## config.mk

```make
export PLATFORM = ihp-sg13g2
export DESIGN_NAME = load_store_unit
export DESIGN_NICKNAME = d
export VERILOG_FILES = /design/src/rtl/load_store_unit.sv
export SDC_FILE = /design/constraint.sdc
export NUM_CORES = 1
export LEC_CHECK = 0
export ABC_AREA = 1
export BUFFER_PORTS_ARGS = -buffer_cell sg13g2_buf_2
export CORE_MARGIN = 22
export CORE_UTILIZATION = 56
export CTS_CLUSTER_DIAMETER = 40
export DETAILED_ROUTE_END_ITERATION = 10
export GPL_TIMING_DRIVEN = 0
export HOLD_SLACK_MARGIN = 0.08
export PLACE_DENSITY = 0.87
export SYNTH_ARGS = -nofsm -noshare
export SYNTH_HDL_FRONTEND = slang
export SYNTH_SLANG_ARGS = --single-unit
```

## constraint.sdc

```tcl
create_clock -name clk -period 1.3 [get_ports clk]
set_input_delay 0.065 -clock clk [delete_from_list [all_inputs] [get_ports clk]]
set_output_delay 0.065 -clock clk [all_outputs]
set_load 0.05 [all_outputs]
```

## src/rtl/load_store_unit.sv

```systemverilog
// Load/store front end for a 64 x 32-bit single-cycle data memory.
// Handles byte/half/word accesses with lane extraction, sign/zero extension and sub-word read-modify-write.
module load_store_unit #(
    parameter int ADDR_WIDTH = 8
) (
    input  logic                  clk,
    input  logic                  rst_n,
    input  logic                  req_valid,
    output logic                  req_ready,
    input  logic                  req_write,
    input  logic [1:0]            req_size,
    input  logic                  req_signed,
    input  logic [ADDR_WIDTH-1:0] req_addr,
    input  logic [31:0]           req_wdata,
    output logic                  resp_valid,
    output logic                  resp_error,
    output logic [31:0]           resp_rdata,
    output logic                  mem_write,
    output logic [ADDR_WIDTH-3:0] mem_address,
    output logic [31:0]           mem_write_data,
    input  logic [31:0]           mem_read_data
);

    typedef enum logic [1:0] {IDLE, READ, WRITE, RESP} state_t;

    localparam logic [1:0] SZ_BYTE = 2'b00;
    localparam logic [1:0] SZ_HALF = 2'b01;
    localparam logic [1:0] SZ_WORD = 2'b10;

    state_t                state_q, state_d;
    logic                  write_q, write_d;
    logic [1:0]            size_q, size_d;
    logic                  signed_q, signed_d;
    logic [ADDR_WIDTH-1:0] addr_q, addr_d;
    logic [31:0]           wdata_q, wdata_d;
    logic [31:0]           mem_wdata_q, mem_wdata_d;
    logic [31:0]           rdata_q, rdata_d;
    logic                  resp_valid_q, resp_valid_d;
    logic                  resp_error_q, resp_error_d;
    logic                  req_err;

    function automatic logic [31:0] extract_lane(input logic [31:0] word, input logic [1:0] size,
                                                 input logic [1:0] off, input logic sext);
        logic [7:0]  b;
        logic [15:0] h;
        logic [31:0] r;
        case (off)
            2'd0:    b = word[7:0];
            2'd1:    b = word[15:8];
            2'd2:    b = word[23:16];
            default: b = word[31:24];
        endcase
        h = off[1] ? word[31:16] : word[15:0];
        case (size)
            SZ_BYTE: r = {{24{sext & b[7]}}, b};
            SZ_HALF: r = {{16{sext & h[15]}}, h};
            default: r = word;
        endcase
        return r;
    endfunction

    function automatic logic [31:0] merge_lane(input logic [31:0] word, input logic [31:0] wd,
                                               input logic [1:0] size, input logic [1:0] off);
        logic [31:0] r;
        r = word;
        if (size == SZ_BYTE) begin
            case (off)
                2'd0:    r[7:0]   = wd[7:0];
                2'd1:    r[15:8]  = wd[7:0];
                2'd2:    r[23:16] = wd[7:0];
                default: r[31:24] = wd[7:0];
            endcase
        end else if (size == SZ_HALF) begin
            if (off[1]) r[31:16] = wd[15:0];
            else        r[15:0]  = wd[15:0];
        end else begin
            r = wd;
        end
        return r;
    endfunction

    assign req_err = (req_size == 2'b11) ||
                     (req_size == SZ_HALF && req_addr[0]) ||
                     (req_size == SZ_WORD && req_addr[1:0] != 2'b00);

    always_comb begin
        state_d      = state_q;
        write_d      = write_q;
        size_d       = size_q;
        signed_d     = signed_q;
        addr_d       = addr_q;
        wdata_d      = wdata_q;
        mem_wdata_d  = mem_wdata_q;
        rdata_d      = rdata_q;
        resp_valid_d = 1'b0;
        resp_error_d = 1'b0;
        case (state_q)
            IDLE: begin
                if (req_valid) begin
                    write_d  = req_write;
                    size_d   = req_size;
                    signed_d = req_signed;
                    addr_d   = req_addr;
                    wdata_d  = req_wdata;
                    rdata_d  = 32'h0;
                    if (req_err) begin
                        state_d      = RESP;
                        resp_valid_d = 1'b1;
                        resp_error_d = 1'b1;
                    end else if (req_write && req_size == SZ_WORD) begin
                        state_d     = WRITE;
                        mem_wdata_d = req_wdata;
                    end else begin
                        state_d = READ;
                    end
                end
            end
            READ: begin
                // mem_read_data reflects the word at addr_q during this cycle
                if (write_q) begin
                    mem_wdata_d = merge_lane(mem_read_data, wdata_q, size_q, addr_q[1:0]);
                    state_d     = WRITE;
                end else begin
                    rdata_d      = extract_lane(mem_read_data, size_q, addr_q[1:0], signed_q);
                    state_d      = RESP;
                    resp_valid_d = 1'b1;
                end
            end
            WRITE: begin
                state_d      = RESP;
                resp_valid_d = 1'b1;
            end
            RESP: begin
                state_d = IDLE;
                rdata_d = 32'h0;
            end
            default: state_d = IDLE;
        endcase
    end

    always_ff @(posedge clk or negedge rst_n) begin
        if (!rst_n) begin
            state_q      <= IDLE;
            write_q      <= 1'b0;
            size_q       <= 2'b00;
            signed_q     <= 1'b0;
            addr_q       <= '0;
            wdata_q      <= 32'h0;
            mem_wdata_q  <= 32'h0;
            rdata_q      <= 32'h0;
            resp_valid_q <= 1'b0;
            resp_error_q <= 1'b0;
        end else begin
            state_q      <= state_d;
            write_q      <= write_d;
            size_q       <= size_d;
            signed_q     <= signed_d;
            addr_q       <= addr_d;
            wdata_q      <= wdata_d;
            mem_wdata_q  <= mem_wdata_d;
            rdata_q      <= rdata_d;
            resp_valid_q <= resp_valid_d;
            resp_error_q <= resp_error_d;
        end
    end

    // Strobe decoded from the state register so an async reset kills an in-flight write at once
    assign req_ready      = (state_q == IDLE);
    assign mem_write      = (state_q == WRITE);
    assign mem_address    = addr_q[ADDR_WIDTH-1:2];
    assign mem_write_data = mem_wdata_q;
    assign resp_valid     = resp_valid_q;
    assign resp_error     = resp_error_q;
    assign resp_rdata     = rdata_q;

endmodule

```

# == Yosys cells after proc, flatten, opt, wreduce, memory -nomap -nowiden ==
# Cells that the tools add are included.
# classes
muxes,31
reduce_logical,15
n_eq_ne,14
bitwise,2
# ops
op,n
$mux W32,8
$pmux W32 S2,2
$pmux W32 S3,1
$mux W16,3
$mux W8,6
$pmux W8 S3,1
$eq A2 B2 Y1 const B,5
$eq A2 B1 Y1 const B,4
$ne A2 B2 Y1 const B,4
$pmux W2 S4,1
$logic_not A2 Y1,3
$mux W2,3
$mux W1,5
$reduce_and A5 Y1,1
$reduce_bool A2 Y1,2
$logic_and A1 B1 Y1,3
$pmux W1 S3,1
$reduce_and A3 Y1,1
$reduce_bool A3 Y1,1
$reduce_or A3 Y1,1
$and A1 B1 Y1,2
$logic_or A1 B1 Y1,2
$ne A2 B1 Y1 const B,1
$reduce_and A2 Y1,1
# word_totals
inputBits,79
register_bits,112
output_inout_bits,74
word_cells,72

# == Depth between registers and ports, before layout ==
# logic_depth
word_depth,8
ltp_mapped,12
ltp_nobuf,9

# == Least setup slack after synthesis ==
# No wires, ideal clock.
# synth_path
kind,reg-to-reg
from,register state_q[1]
to,"register rdata_q[6], in the netlist resp_rdata[6]"
setup_time_ps,127
slack_ps,60
n_path_buf,1
arrival_time_ps,1113
path_stages_with_launch,8
synth_period_minus_slack_ps,1240
t_required_ps,1173
path_cell_list,dfrbpq_1 -> inv_1 -> nor2_1 -> nor3_2 -> inv_4 -> buf_2 -> nand2_1 -> o21ai_1
# synth_between
elab_chain_len,3
word_cells_on_any_way,8
cone_classes,4 x eq/ne; 1 x mux; 3 x reduce/logical
# synth_rtl
item,line,text
"start, declared",30,"state_t state_q, state_d;"
"start signal, assigned",154,state_q <= state_d;
$eq A2 B1 Y1 (tied with other cells),97,case (state_q)
$ne A2 B2 Y1 (no source line) / $reduce_bool A3 Y1 (equally long branches),n/a,
$reduce_and A3 Y1 (no source line),n/a,
"end signal, assigned",161,rdata_q <= rdata_d;
"end, declared",37,"logic [31:0] rdata_q, rdata_d;"
# Parallel ways exist; a longest one is shown, timed or not.
# A chain may end at the register's enable or synchronous reset.

# == Final worst setup path ==
# layout_path
from,input req_addr[1]
to,"register mem_wdata_q[0], in the netlist mem_write_data[0]"
# layout_between
elab_chain_len,5
# layout_rtl
item,line,text
"start, declared",13,"input logic [ADDR_WIDTH-1:0] req_addr,"
$reduce_bool A2 Y1,84,(req_size == SZ_WORD && req_addr[1:0] != 2'b00);
$logic_and A1 B1 Y1,84,
$logic_or A1 B1 Y1,83,(req_size == SZ_HALF && req_addr[0]) ||
$ne A2 B2 Y1 (no source line),n/a,
$reduce_and A5 Y1 (no source line),n/a,
"end signal, assigned",160,mem_wdata_q <= mem_wdata_d;
"end, declared",36,"logic [31:0] mem_wdata_q, mem_wdata_d;"
# No other way between the ends.

==> flow_summary.toml <==
[timing]
max_freq_mhz = 723.6
period_share_pct = 106.3
hold-worst-slack_ns = 0.1010
slew-limit-headroom_pct = 89.21
drv_fanout = 1
finalMaxSlewViolations = 0
hold_viol = 0
rsz0062_at_grt = "true"
finalCriticalPeriod_ns = 1.382
tightest_slew_ns = 0.2707
setup_violations = 14
clock_skew_ns = 0.006963
fin_setup_tns_ns = -0.3405
setup_ws_ns = -0.08197

[route]
drtIter0Drc = 682
viasPerCell = 6.575
remaining_drc_errors = 0
dr.pass1.iters = 5
vias = 7726
routed_wl_mm = 37.56
drt-wirelength-per-cell_um = 31.97
drt.antenna.violating_nets = 0

[min_path]
holdPathStages = 5
whs_endpoint = "resp_rdata[25]$_DFFE_PN0P_"
min_from = "mem_read_data[25]"
worstHoldPathType = "in -> reg"

[grt]
grt_pass1_vias = 7104
grt_pass1_wl_mm = 51.06
antenna_found_initial = 0
grt.total_usage_pct = 12.77
overflow = 0
grt_max_degree = 17

[floorplanning]
coreArea_um2 = 20140
fp.dieW_um = 188.2
ioPinCount = 153
num_rows = 37
chipHeight_um = 188.2
die_area_um2 = 35410
initial_utilization_pct = 57.79
tap_cells = 0

[placed_design]
placed_area_um2 = 13510
port_buffers = 152
hpwlAfterDp_mm = 25.89
routabilityCongestion = 0.5964
dp_slack_ns = -0.2072

[power]
power_per_cell_area_nw_per_um2 = 1191
power_mw = 19.46
peakVddDrop_v = 0.02413
p_leak_nw = 406.1

[worst_setup_path]
reg2reg_depth = 13
critPathLaunchType = "primary input"
endpoint_kind = "flip-flop"
timing_worst_setup_path_type = "in -> reg"
r2r_slack_ns = -0.06
path_buf_inv = 9
cp.arrival_ns = 1.57
cp_max_fo = 8
crit_path_frequent_cell = "buf_16"
slowest_delay_ns = 0.40
critPathRequiredTime_ns = 1.49
crit_family = "buffers and inverters"
path_cells = "dlygate4sd3_1 -> buf_2 -> inv_1 -> nand3_1 -> nand3_1 -> nand3_1 -> buf_8 -> buf_16 -> buf_16 -> buf_16 -> buf_16 -> buf_1 -> nand2_2 -> nand2_2"
r2r-start = "state_q[1]$_DFFE_PN0P_"
slowest_stage = "dlygate4sd3_1"
r2r-end = "mem_write_data[0]$_DFFE_PN0P_"

[final_layout]
mostFrequentLayoutCell = "nand2_1"
fillers = 722
fin_area_um2 = 16350
final_nets = 1256
drive_above_1_share_pct = 25.02
most-common-layout-cells = "250 x nand2_1, 182 x buf_2, 107 x dfrbpq_1"
area_delta_synth_final_pct = 40.44
antenna_cells = 0

[clock_network]
h-tree-depth = 4
ctsRootBufferMaster = "buf_8"
path_clk_slew_ns = 0.03
cts_tree = "done"
cts_buffer_depth = 2
cts.sinks = 112
numCtsBuffers = 17
clk_latency_ns = 0.30

[synth]
ys_seq_elements = 112
ys_types = 27
syn_avg_cell_area_um2 = 14.04
synthCells = 829
synth_ff_type = "dfrbpq_1"
netlist_area_um2 = 11640
synth_nets = 908
yosys_warnings = 1
yosysSeqAreaShare_pct = 47.14

[run_status]
violations = "fanout limit, setup timing"
run_status = "complete, but fails checks"

[flow_run]
drv_cap = 0
synthesized netlist by cell type, types with 12 or more instances:
| cell | number | share of area, % |
|---|---|---|
| a21oi_1 | 52 | 4.1 |
| a22oi_1 | 12 | 1.1 |
| buf_1 | 26 | 1.6 |
| buf_2 | 13 | 1.0 |
| dfrbpq_1 | 112 | 47 |
| inv_1 | 67 | 3.1 |
| mux2_1 | 23 | 3.6 |
| nand2_1 | 268 | 17 |
| nand2b_1 | 13 | 1.0 |
| nand3_1 | 80 | 6.2 |
| nor2_1 | 29 | 1.8 |
| o21ai_1 | 92 | 7.2 |
metal layers:
layer / share of wire [%] / GRT usage (%) / wire length (um)
Metal2: 44 / 30.35 / 16530
Metal4: 13 / 1.707 / 4715
Metal3: 42 / 20.27 / 15780
Metal5: 1.4 / 0.08809 / 532
cells by family (layout without fill, tap and decap cells):
group                  count (synthesis)  in the layout  synth area share (%)
AND/OR/NAND/NOR                      408            408                 27.48
AO/OA/AOI/OAI                        158            158                 12.58
buffers and inverters                127            473                 9.088
flip-flops                           112            112                 47.14
multiplexers                          23             23                 3.585
XOR/XNOR                               1              1                0.1247
worst min-delay path, cell delays in order:
cell	delay, ns
buf_2	0.09
nand2_1	0.05
nand3_1	0.08
nand2_1	0.04
nand2_1	0.04
registers in the layout, indices dropped and copies added, names as in the netlist:
name / count
state_q: 2
resp_error: 1
mem_write_data: 32
size_q: 2
write_q: 1
wdata_q: 32
addr_q: 8
resp_rdata: 32
signed_q: 1
resp_valid: 1
timing repair:
action	in CTS	in global routing
cloned	0	0
hold endpoints to repair	88	3
hold buffers	55	3
pin swaps	5	38
setup endpoints to repair	73	76
gates resized for setup	29	102
setup buffers	15	39
report_power, final:
part,switching (mW),total [mW],internal [mW]
Sequential,0.654,7.35,6.70
Combinational,5.57,9.25,3.68
Clock,1.01,2.86,1.84
Total,7.24,19.5,12.2
layout make-up:
type | count | area [um2] | area share, %
plain buffers | 54 | 765.7 | 4.684
clock buffers | 17 | 749.3 | 4.584
inverters | 73 | 466.3 | 2.853
multi-input cells | 590 | 5178 | 31.68
flip-flops and latches | 112 | 5496 | 33.62
repair buffers | 329 | 3690 | 22.58
how the worst max path moves through the flow:
stage,slack (ns),endpoint,depth (start not counted),start
final,-0.08,mem_write_data[0]$_DFFE_PN0P_,14,req_addr[1]
after global routing,-0.13,mem_write_data[0]$_DFFE_PN0P_,13,state_q[1]$_DFFE_PN0P_
after CTS,0.002,mem_write_data[11]$_DFFE_PN0P_,11,state_q[0]$_DFFE_PN0P_
after detailed placement,-0.21,mem_write_data[30]$_DFFE_PN0P_,12,state_q[0]$_DFFE_PN0P_
after global placement,-0.35,resp_rdata[24]$_DFFE_PN0P_,1,rst_n
after floorplan,0.06,resp_rdata[6]$_DFFE_PN0P_,7,state_q[1]$_DFFE_PN0P_
metrics by stage:
stage / cells / utilization, %
CTS: 1136 / 76.14
floorplan: 829 / -
global route: 1175 / 81.16
detailed placement: 1049 / 67.09
global placement: 981 / 64.64
finish: 1175 / 81.16
Power figures use the tool's default switching activity.
